<file path="src/rtl/dp_ram_arbiter.sv">
// dp_ram_arbiter: shares one dp_ram write port and one read port between two
// clients. Each port has an independent 1-bit round-robin arbiter with
// combinational grants; winning commands are registered onto the RAM pins and
// read data is routed back to its owner with a per-client valid strobe.
// Optional build macro: DPRA_RAW_STALL_EN (holds off a read whose address
// matches the same-cycle write winner, so the read returns the new data).
module dp_ram_arbiter #(
  parameter int ADDR_W = 4,
  parameter int DATA_W = 8,
  parameter int RD_LAT = 1
) (
  input  logic                clk,
  input  logic                rst,
  input  logic [1:0]          c_wr_req,
  input  logic [2*ADDR_W-1:0] c_wr_addr,
  input  logic [2*DATA_W-1:0] c_wr_data,
  output logic [1:0]          c_wr_gnt,
  input  logic [1:0]          c_rd_req,
  input  logic [2*ADDR_W-1:0] c_rd_addr,
  output logic [1:0]          c_rd_gnt,
  output logic [1:0]          c_rd_valid,
  output logic [DATA_W-1:0]   c_rd_data,
  output logic                wr_en,
  output logic [ADDR_W-1:0]   wr_addr,
  output logic [DATA_W-1:0]   w_dataa,
  output logic                rd_en,
  output logic [ADDR_W-1:0]   rd_addr,
  input  logic [DATA_W-1:0]   r_data
);

  // round-robin pointers: client that won the last transfer on each port
  logic wr_last_q, rd_last_q;
  // owner of the read currently on the RAM pins, then its trip to the tail
  logic              rd_own_q;
  logic [RD_LAT-1:0] vld_pipe_q;
  logic [RD_LAT-1:0] own_pipe_q;

  logic              wr_win, rd_win, wr_fire, rd_fire, rd_block;
  logic [ADDR_W-1:0] wr_win_addr, rd_win_addr;
  logic [DATA_W-1:0] wr_win_data;

  // winner selection: on a tie the client other than `last` wins
  assign wr_win      = (&c_wr_req) ? ~wr_last_q : c_wr_req[1];
  assign rd_win      = (&c_rd_req) ? ~rd_last_q : c_rd_req[1];
  assign wr_win_addr = wr_win ? c_wr_addr[2*ADDR_W-1:ADDR_W] : c_wr_addr[ADDR_W-1:0];
  assign wr_win_data = wr_win ? c_wr_data[2*DATA_W-1:DATA_W] : c_wr_data[DATA_W-1:0];
  assign rd_win_addr = rd_win ? c_rd_addr[2*ADDR_W-1:ADDR_W] : c_rd_addr[ADDR_W-1:0];

`ifdef DPRA_RAW_STALL_EN
  // same-cycle read of the address being written waits one cycle
  assign rd_block = (|c_wr_req) & (|c_rd_req) & (rd_win_addr == wr_win_addr);
`else
  assign rd_block = 1'b0;
`endif

  // grants are suppressed while reset is asserted
  assign wr_fire  = (|c_wr_req) & rst;
  assign rd_fire  = (|c_rd_req) & ~rd_block & rst;
  assign c_wr_gnt = {wr_fire & wr_win, wr_fire & ~wr_win};
  assign c_rd_gnt = {rd_fire & rd_win, rd_fire & ~rd_win};

  // write port: register the winning command onto the RAM write pins
  always_ff @(posedge clk or negedge rst) begin
    if (!rst) begin
      wr_en     <= 1'b0;
      wr_addr   <= '0;
      w_dataa   <= '0;
      wr_last_q <= 1'b1;
    end else begin
      wr_en <= wr_fire;
      if (wr_fire) begin
        wr_addr   <= wr_win_addr;
        w_dataa   <= wr_win_data;
        wr_last_q <= wr_win;
      end
    end
  end

  // read port: register the winning address and remember who asked
  always_ff @(posedge clk or negedge rst) begin
    if (!rst) begin
      rd_en     <= 1'b0;
      rd_addr   <= '0;
      rd_own_q  <= 1'b0;
      rd_last_q <= 1'b1;
    end else begin
      rd_en <= rd_fire;
      if (rd_fire) begin
        rd_addr   <= rd_win_addr;
        rd_own_q  <= rd_win;
        rd_last_q <= rd_win;
      end
    end
  end

  // owner pipeline: starts when the RAM samples rd_en, so the tail lines up
  // with r_data RD_LAT cycles later; reset drops every in-flight read
  always_ff @(posedge clk or negedge rst) begin
    if (!rst) begin
      vld_pipe_q <= '0;
      own_pipe_q <= '0;
    end else begin
      vld_pipe_q[0] <= rd_en;
      own_pipe_q[0] <= rd_own_q;
      for (int i = 1; i < RD_LAT; i++) begin
        vld_pipe_q[i] <= vld_pipe_q[i-1];
        own_pipe_q[i] <= own_pipe_q[i-1];
      end
    end
  end

  // return path: capture RAM data and strobe the owning client
  always_ff @(posedge clk or negedge rst) begin
    if (!rst) begin
      c_rd_valid <= 2'b00;
      c_rd_data  <= '0;
    end else if (vld_pipe_q[RD_LAT-1]) begin
      c_rd_data  <= r_data;
      c_rd_valid <= own_pipe_q[RD_LAT-1] ? 2'b10 : 2'b01;
    end else begin
      c_rd_valid <= 2'b00;
    end
  end

endmodule
</file>
<file path="config.mk">
export PLATFORM = asap7
export DESIGN_NAME = dp_ram_arbiter
export DESIGN_NICKNAME = d
export VERILOG_FILES = /design/src/rtl/dp_ram_arbiter.sv
export SDC_FILE = /design/constraint.sdc
export NUM_CORES = 1
export LEC_CHECK = 0
export BUFFER_PORTS_ARGS = -buffer_cell BUFx4_ASAP7_75t_R
export CAP_MARGIN = 20
export CORE_MARGIN = 1.5
export CORE_UTILIZATION = 47
export CORNER = BC
export DETAILED_ROUTE_END_ITERATION = 8
export PLACE_DENSITY_LB_ADDON = 0.2
export SLEW_MARGIN = 15
export SYNTH_ARGS = -nofsm -noshare
export SYNTH_HDL_FRONTEND = slang
export SYNTH_SLANG_ARGS = --single-unit
</file>
<file path="constraint.sdc">
# times in ps, capacitances in fF
create_clock -name clk -period 150 [get_ports clk]
set_input_delay 0 -clock clk [delete_from_list [all_inputs] [get_ports clk]]
set_output_delay 0 -clock clk [all_outputs]
set_load 2 [all_outputs]
</file>
Yosys cells after proc, flatten, opt, wreduce, memory -nomap -nowiden --
Cells that the tools add are included.
Storage, ports and cells: flip-flop bits (word level) 33, input port bits 46, logic and storage cells 33
Cells by class: muxes and demuxes 7, bitwise logic cells 10, reduce and logical (&&, ||, !) cells 4
Operators by type and width (count):
- 4-bit two-way mux | 2
- 8-bit two-way mux | 1
- 1-bit AND | 6
- 2-bit two-way mux | 2
- 1-bit NOT | 4
- 2-bit AND reduction | 2
- 2-bit OR reduction | 2
- 1-bit two-way mux | 2

Depth between registers and ports, before layout --
Gate-level depths: netlist of run 1.
depth in word-level cells 4, mapped depth 5, gate-level depth less buffers 4

Worst setup path after synthesis of run 1 --
No wires, ideal clock.
kind register -> register, from reg wr_last_q, to reg w_dataa[1], data arrival time 113.6 ps, path slack 21.6 ps, stages on the path, launching flop included 4, path buffers 0, period minus slack after synthesis 128.4 ps, path through DFFASRHQNx1 OA21x2 AND2x4 AO222x2
Between the ends: longest elaborated chain between the ends 3
RTL lines:
- start: declaration | RTL line 32 | logic wr_last_q, rd_last_q;
- start signal: assignment | RTL line 74 | wr_last_q <= wr_win;
- 1-bit NOT | RTL line 43 | assign wr_win = (&c_wr_req) ? ~wr_last_q : c_wr_req[1];
- 1-bit two-way mux | RTL line 43
- 8-bit two-way mux | RTL line 46 | assign wr_win_data = wr_win ? c_wr_data[2*DATA_W-1:DATA_W] : c_wr_data[DATA_W-1:0];
- end signal: assignment | RTL line 73 | w_dataa <= wr_win_data;
- end: declaration | RTL line 25 | output logic [DATA_W-1:0] w_dataa,
No other way between the ends. A chain may end at the register's enable or synchronous reset.

Final worst setup path of run 1 --
from reg wr_last_q, to reg w_dataa[3]
The elaborated chain is that of the path after synthesis.

==> impl_results.md, run 1 <==
* Residual DRC at 0
* Area Growth Syn to Fin at 87.6%
* H-tree depth at 2
* Mapped Cells at 130
* Final period util at 105%
* Net Sw Power at 286 uW
* HP Class: in -> reg
* Startpoint types: flop
* Routed WL per cell at 2.11 um
* Power density over cell area at 23,500 nW/um^2
* Power Total at 929 uW
* Routed Antenna Nets at 0
* Drt first-iter violations at 42
* Number of buffers added on ports at 77
* Mapped Area at 21.1 sq um
* Final nets at 387
* Yosys Warn Count at 1
* Clock sink total at 33
* Hpwl dp at 412 um
* Endpoints failing setup at 6
* Hold path depth at 4
* Ratio of cells with drive above 1 in the final layout at 63.9%
* Gp weighted congestion at 0.512
* Comb power frac at 42.4%
* Final instance area at 39.6 sq um
* Cells on worst reg2reg path at 5
* Sequential Power Share at 37.1%
* Starting Density at 49.0%
* Height of the die at 9.70 um
* FMAX at 6320 MHz
* Total global-route track usage at 8.64%
* IO Pins at 78
* Area post-placement at 31.8 sq um
* RSZ-0062 raised after global routing: true
* Worst Max-Slew Pin Slew at 47.4 ps
* Worst Setup End Kind: flop
* Via count at 2,320
* Post-Route Utilization at 91.9%
* Flops & latches, synth at 33
* Core Area at 43.0 sq um
* Worst setup margin at -8.11 ps
* Critical Path RT at 186 ps
* Clock Tree Buf Depth at 2
* Switching Share at 30.7%
* Mapped Avg Cell Area at 0.162 sq um
* Routed vias/inst at 5.96
* Slew Viols, Final at 0
* WS Path Type: reg -> reg
* Post-synthesis sequential area ratio at 59.3%
* Synth cell types at 18
* Worst-path clk slew at 23 ps
* Standard-cell rows at 24
* CTS buffer count at 5
* Non-filler cells, final at 389
* Max-Cap Viols at 0
* Cell-internal power at 644 uW
* First-pass GRT wire length at 1050 um
* Clk_skew at 2.61 ps
* Dpl cells at 288
* Clk pwr share at 20.6%
* Worst hold margin at 1.41 ps
* Total wire length at 819 um
* Largest net degree at the start of global routing at 20
* CP max FO at 7
* CTS tree: done
* Die area at 94.0 sq um
* VDD IR max at 6.32 mV
* Crit path DAT at 194 ps
* Overflow after GRT at 0
* CTS Root Cell: BUFx2
* Vias in the first global route at 2,184
* Worst-Skew Late Latency at 37 ps
* Commonest non-fill, non-tap cell in the layout: BUFx2
* Outcome: finished with violations
* # diodes at 0
* Commonest non-fill, non-tap cells in the layout: BUFx2, BUFx4, INVx1
* Failing checks: setup timing
* Leakage dissipation at 0.0196 uW
* Final hold violation count at 0
* Max-slew headroom at 85.2%
* Die width at 9.70 um
* Initial DRT Pass Iterations at 3
* Min Tclk post-route at 158 ps
power by group through the flow:
stage          Sequential [uW]  Combinational, uW  Clock (uW)
6_report                   345                394         191
5_1_grt                    346                405         202
4_1_cts                    342                367         187
3_5_place_dp               352                291           0
3_3_place_gp               350                289           0
2_1_floorplan              349                152           0
cell usage after synthesis (all sizes together):
cell,n,share of area (%)
NOR2,3,1.2
OA21,2,0.97
AOI21,2,1.1
AND2,15,6.8
OAI21,3,1.7
OR2,2,0.83
AND3,2,0.83
DFFASRHQN,33,59
BUF,3,1.5
AO21,13,5.4
AO222,12,10
INV,35,7.5
TIEHI,1,0.21
OA22,4,2.8
final cells by class:
cell class	instances	area, sq um
multi-input cells	58	6.65
flip-flops and latches	33	12.5
well taps	48	1.40
tie cells	33	1.44
clock buffers	7	0.612
fillers	125	3.48
inverters	35	1.57
repair buffers	175	15.4
worst paths after layout:
kind | slack, ps | from | to
hold / removal | 1 | r_data[7] | c_rd_data[7]
setup / recovery | -8 | wr_last_q | w_dataa[3]
setup reg to reg | -8 | wr_last_q | w_dataa[3]
max in group asynchronous | 65 | rst | c_rd_data[3]
min in group asynchronous | 9 | rst | w_dataa[4]
hold reg to reg | 33 | rd_own_q | own_pipe_q
flip-flops by register name, summed over array words and instances, names as in the netlist:
signal and flops:
wr_addr 4, w_dataa 8, c_rd_valid 2, c_rd_data 8, wr_last_q 1, wr_en 1, vld_pipe_q 1, rd_own_q 1
own_pipe_q 1, rd_addr 4, rd_last_q 1, rd_en 1
layer usage:
metal  vias up  routed length [um]  GRT usage [%]
M4          68                  88           3.06
M7           -                   0              0
M3         253                 452           20.1
M6           0                   0              0
M5           0                  62           3.99
M2        1183                 215           14.6
M1         816                   -              -
what timing repair did:
item	CTS	global route
endpoints found under the hold margin	43	2
pin swaps	1	4
setup buffers	2	7
endpoints found under the setup margin	4	4
hold buffers	84	2
resized for setup	0	4
worst max-delay path, cell delays in order (launching register included):
cell and delay [ps]:
DFFASRHQNx1 53, OA21x2 26, AND2x4 18, BUFx6f 14, AO222x2 29, BUFx3 14
stage by stage:
| step | setup TNS (ps) | worst slack, ps |
|---|---|---|
| floorplan | 0 | 21.6 |
| global placement | 0 | 19.8 |
| detailed placement | 0 | 17.9 |
| CTS | -2.12 | -2.12 |
| global route | -47.2 | -9.28 |
| finish | -29.5 | -8.11 |
cells by family after synthesis:
logic type,count (synthesis),synth area share (%)
AO/OA/AOI/OAI,36,21.9
other,1,0.207
flip-flops,33,59.3
AND/OR/NAND/NOR,22,9.68
buffers and inverters,38,8.92
(Power assumes the default switching activity.)
==> run 2: changes to the inputs <==
Settings changed: SKIP_CTS_REPAIR_TIMING set to 1.
==> run 2 against run 1 <==
The run now ends clean. Register-to-register slack gained 12 ps. Critical endpoint is now c_rd_gnt[0]. Worst hold slack better by 0.75 ps. Global-route usage decreased by 2.2 points. Largest power group unchanged. First-iteration DRC count is 4.8% higher. Critical path depth is 2 lower.
==> impl_results.md, run 2 (same netlist as run 1, synthesis figures left out) <==
* Worst setup margin at 0.347 ps (+8.46 ps)
* Routed vias/inst at 5.63 (-5.6%)
* Delay-heaviest family, CP: flip-flops
* Power Total at 908 uW (-2.4%)
* M3 WL post-DR at 381 um (-16%)
* Worst hold start: r_data[0]
* Startpoint types: flop
* Fillers at 133 (+6.4%)
* RSZ-0062 raised after global routing: true
* Reg-to-Reg Start: wr_last_q
* Max-Cap Viols at 0 (unchanged)
* Clock Tree Buf Depth at 2 (unchanged)
* Drt first-iter violations at 44 (+4.8%)
* # diodes at 0 (unchanged)
* Initial DRT Pass Iterations at 4 (+1)
* IO Pins at 78 (unchanged)
* CTS Root Cell: BUFx2
* Power density over cell area at 23,000 nW/um^2 (-2.0%)
* Leakage dissipation at 0.0195 uW (-0.40%)
* Crit path DAT at 150 ps (-44 ps)
* Gp weighted congestion at 0.512 (unchanged)
* Outcome: finished, final reports clean
* Critical R2R Capture: wr_addr[3]
* Commonest non-fill, non-tap cell in the layout: BUFx2
* Core Area at 43.0 sq um (unchanged)
* Storage cell area at 12.5 sq um (unchanged)
* Worst Path Buf+Inv at 1 (-1)
* Max-slew headroom at 85.0% (-0.16 points)
* Slew Viols, Final at 0 (unchanged)
* Vias in the first global route at 1,664 (-24%)
* Routed WL per cell at 1.84 um (-13%)
* Worst-Skew Late Latency at 36 ps (about the same)
* Number of buffers added on ports at 77 (unchanged)
* Final hold violation count at 0 (unchanged)
* Total global-route track usage at 6.41% (-2.2 points)
* WS Path Type: reg -> out
* Max layer used: M5
* WHS Endpoint: c_rd_data[0]
* Via count at 2,184 (-5.9%)
* H-tree depth at 2 (unchanged)
* Reg2reg setup slack at 4 ps (+12 ps)
* Residual DRC at 0 (unchanged)
* CP peak stage delay at 50 ps (-4 ps)
* Height of the die at 9.70 um (unchanged)
* Worst Max-Slew Pin Slew at 47.9 ps (+0.500 ps)
* CTS buffer count at 5 (unchanged)
* Endpoints failing setup at 0 (-6)
* Min Tclk post-route at 150 ps (-8.46 ps)
* Hold path depth at 4 (unchanged)
* Biggest registers after layout: c_rd_data x8, w_dataa x8
* Clk_skew at 2.75 ps (+0.143 ps)
* Setup WS pre-CTS at 17.9 ps (unchanged)
* Clock sink total at 33 (unchanged)
* Cells on worst reg2reg path at 5 (unchanged)
* Largest net degree at the start of global routing at 20 (unchanged)
* Commonest non-fill, non-tap cells in the layout: BUFx2, BUFx4, INVx1
* Final nets at 386 (-0.26%)
* Worst-path clk slew at 22 ps (about the same)
* Starting Density at 49.0% (unchanged)
* Routed Antenna Nets at 0 (unchanged)
* Area of the multi-input gates at 6.71 sq um (+0.88%)
* Area Growth Syn to Fin at 87.0%
* Hpwl dp at 412 um (unchanged)
* Crit-path slowest cell: DFFASRHQNx1
* Final period util at 99.8% (-5.6 points)
* Die width at 9.70 um (unchanged)
* Critical Path RT at 150 ps (-36 ps)
* Crit-path cells: OA21x2 -> NOR2x1 -> BUFx4
* Overflow after GRT at 0 (unchanged)
* Total wire length at 712 um (-13%)
* CP max FO at 4 (-3)
* FMAX at 6680 MHz (+5.7%)
* Ratio of cells with drive above 1 in the final layout at 63.8% (-0.11 points)
* Total negative setup slack at 0 ps (+29.5 ps)
* Worst Setup End Kind: output pin
* Standard-cell rows at 24 (unchanged)
* CTS tree: done
* Routed wl M4 at 67 um (-24%)
* Die area at 94.0 sq um (unchanged)
* HP Class: in -> reg
* VDD IR max at 6.53 mV (+3.4%)
* WL M2 at 204 um (-5.1%)
* First-pass GRT wire length at 784 um (-25%)
## run 2: changes by cell type in the layout (fill, tap and decap cells not counted), sizes merged
cell / delta
BUF: -1
## run 2: worst reg2reg max path, delay by kind of cell (launching register included)
family	cells	stage delay, ps
simple gates	1	14
compound gates	2	35
flops	1	54
buf+inv	2	29
## run 2: cell type report
cell class / instances / share of cell area (%)
timing repair buffer: 174 / 38.5
sequential: 33 / 31.7
multi-input combinational: 58 / 17.0
inverter: 35 / 3.99
tie: 33 / 3.66
tap: 48 / 3.55
clock buffer: 7 / 1.55
## run 2: through the flow
stage	instances	cell area, sq um	hold WS, ps	util [%]
floorplan	162	22.5	-25.8	-
global placement	288	31.8	8.58	73.8
detailed placement	288	31.8	8.49	73.8
CTS	295	32.4	-35.8	75.3
global route	388	39.4	1.06	91.6
finish	388	39.4	2.16	91.6
## run 2: worst max path at each step
stage	start	endpoint	slack [ps]	depth (start not counted)
4_1_cts	wr_last_q	c_wr_gnt[1]	-10	3
3_5_place_dp	wr_last_q	w_dataa[3]	18	3
5_1_grt	rd_last_q	c_rd_gnt[0]	-4	3
2_1_floorplan	wr_last_q	w_dataa[1]	22	3
6_report	rd_last_q	c_rd_gnt[0]	0.3	3
3_3_place_gp	wr_last_q	w_dataa[4]	20	3
## run 2: power by group
part / leakage (uW) / internal, uW / switching, uW
Combinational: 0.0153 / 227 / 148
Clock: 0.000413 / 83.2 / 105
Sequential: 0.00382 / 325 / 19.4
## run 2: layer usage
metal,vias to the layer above,GRT usage [%]
M7,-,0
M6,0,0
M5,0,3.77
M4,65,2.56
M3,190,13.4
M2,1115,11.6
M1,814,-
==> run 3: changes to the inputs <==
Settings changed: CORE_MARGIN 1.5 to not set, REMOVE_ABC_BUFFERS set to 1.
==> run 3 against run 2 <==
The flow now finishes with violations (setup timing). Clock-buffer cell count up 1. Worst hold slack lost 0.83 ps. Sequential power about the same. Register-to-register slack worse by 10 ps. Power is 2.3% lower. Cell area down 0.78%. Sequential share of layout area grew 0.25 points. Combinational power decreased by 2%. Fmax down 4.0%. Core utilization shrank 0.71 points. Final cell count shrank 0.52%. Worst setup slack lost 6.3 ps. Critical path type is now reg -> reg.
==> impl_results.md, run 3 (same netlist as run 1, synthesis figures left out) <==
* Outcome: finished with violations
* Failing checks: setup timing
* Commonest non-fill, non-tap cell in the layout: BUFx2
* Min Tclk post-route at 156 ps (+6.26 ps)
* CP max FO at 7 (+3)
* Critical Path RT at 184 ps (+34 ps)
* Routed WL per cell at 1.76 um (-4.3%)
* Worst Path Buf+Inv at 1 (unchanged)
* Overflow after GRT at 0 (unchanged)
* Leakage dissipation at 0.0193 uW (-1.5%)
* Worst setup margin at -5.91 ps (-6.26 ps)
* Worst Setup End Kind: flop
* Total wire length at 678 um (-4.8%)
* Clock Tree Buf Depth at 2 (unchanged)
* Worst hold margin at 1.33 ps (-0.835 ps)
* H-tree depth at 2 (unchanged)
* Post-Route Utilization at 90.9% (-0.71 points)
* Routed Antenna Nets at 0 (unchanged)
* Total global-route track usage at 7.49% (+1.1 points)
* FMAX at 6410 MHz (-4.0%)
* VDD IR max at 5.12 mV (-22%)
* Die area at 75.6 sq um (-20%)
* Number of buffers added on ports at 77 (unchanged)
* Initial DRT Pass Iterations at 3 (-1)
* Gp weighted congestion at 0.504 (-1.5%)
* Non-filler cells, final at 386 (-0.52%)
* Largest net degree at the start of global routing at 21 (+5.0%)
* IO Pins at 78 (unchanged)
* Die width at 8.70 um (-10%)
* Delay-heaviest family, CP: compound AO/OA/AOI/OAI gates
* Final period util at 104% (+4.2 points)
* Max-slew headroom at 85.4% (+0.37 points)
* Final hold violation count at 0 (unchanged)
* Drt first-iter violations at 39 (-11%)
* WS Path Type: reg -> reg
* Height of the die at 8.70 um (-10%)
* Endpoints failing setup at 9 (+9)
* Final instance area at 39.1 sq um (-0.78%)
* Crit-path cells: OA21x2 -> AND2x4 -> BUFx3 -> AO222x2
* RSZ-0062 raised after global routing: true
* Worst Max-Slew Pin Slew at 46.7 ps (-1.18 ps)
* Worst-Skew Late Latency at 38 ps (about the same)
* Clock sink total at 33 (unchanged)
* Hpwl dp at 364 um (-12%)
* Final nets at 383 (-0.78%)
* Via count at 2,177 (-0.32%)
* Total negative setup slack at -44.1 ps (-44.1 ps)
* Clk_skew at 3.52 ps (+0.766 ps)
* Fillers at 133 (unchanged)
* Area of the multi-input gates at 6.71 sq um (unchanged)
* Commonest non-fill, non-tap cells in the layout: BUFx2, BUFx4, INVx1
* Standard-cell rows at 24 (unchanged)
* Power density over cell area at 22,700 nW/um^2 (-1.6%)
* # diodes at 0 (unchanged)
* Max-Cap Viols at 0 (unchanged)
* Area post-placement at 31.8 sq um (unchanged)
* Dpl cells at 288 (unchanged)
* First-pass GRT wire length at 723 um (-7.8%)
* CTS Root Cell: BUFx2
* CTS tree: done
* Slew Viols, Final at 0 (unchanged)
* CTS buffer count at 5 (unchanged)
* Core Area at 43.0 sq um (unchanged)
* Storage cell area at 12.5 sq um (unchanged)
* Routed vias/inst at 5.64 (+0.20%)
* Crit path DAT at 190 ps (+40 ps)
* Crit-path slowest cell: DFFASRHQNx1
* Startpoint types: flop
* Biggest registers after layout: c_rd_data x8, w_dataa x8
* Ratio of cells with drive above 1 in the final layout at 63.6% (-0.21 points)
* Vias in the first global route at 1,663 (-0.060%)
* HP Class: in -> reg
* CP peak stage delay at 57 ps (+7 ps)
* Starting Density at 49.0% (unchanged)
* Area Growth Syn to Fin at 85.5%
* Residual DRC at 0 (unchanged)
* Worst-path clk slew at 23 ps (about the same)
-- run 3: final cells by class --
type / instances / share of cell area, %
Multi-Input combinational cell: 58 / 17.1
Timing Repair Buffer: 171 / 38.1
Clock buffer: 8 / 1.49
Tie cell: 33 / 3.69
Tap cell: 48 / 3.58
Sequential cell: 33 / 32.0
Inverter: 35 / 4.03
-- run 3: report_power, final --
part | switching, uW | internal, uW | leakage, uW | total (uW)
registers | 19.0 | 325 | 0.00382 | 344
clock network | 106 | 70.2 | 0.000348 | 176
logic | 145 | 222 | 0.0151 | 367
total | 270 | 617 | 0.0193 | 886
-- run 3: through the flow --
stage / power [uW] / worst slack [ps]
CTS: 807 / -8.81
finish: 886 / -5.91
global placement: 638 / 19.7
floorplan: 497 / 21.6
global route: 909 / -8.14
detailed placement: 640 / 18.2
-- run 3: worst paths after layout --
check	start	end	slack, ps	depth (start not counted)
min in group asynchronous	rst	w_dataa[7]	4	4
setup / recovery	wr_last_q	wr_addr[2]	-6	4
hold / removal	r_data[0]	c_rd_data[0]	1	4
hold reg to reg	rd_own_q	own_pipe_q	34	1
setup reg to reg	wr_last_q	wr_addr[2]	-6	4
max in group asynchronous	rst	rd_last_q	116	4
-- run 3: per-layer routing --
layer / GRT usage (%) / up-vias / routed length [um]
M1: - / 809 / -
M2: 14.2 / 1118 / 194
M3: 13.5 / 201 / 365
M4: 4.86 / 49 / 73
M5: 4.75 / 0 / 45
M6: 0 / 0 / 0
M7: 0 / - / 0
-- run 3: worst register-to-register path, stage delays in order, from the launching register on --
cell and delay, ps:
DFFASRHQNx1 57, OA21x2 30, AND2x4 19, BUFx3 18, AO222x2 31
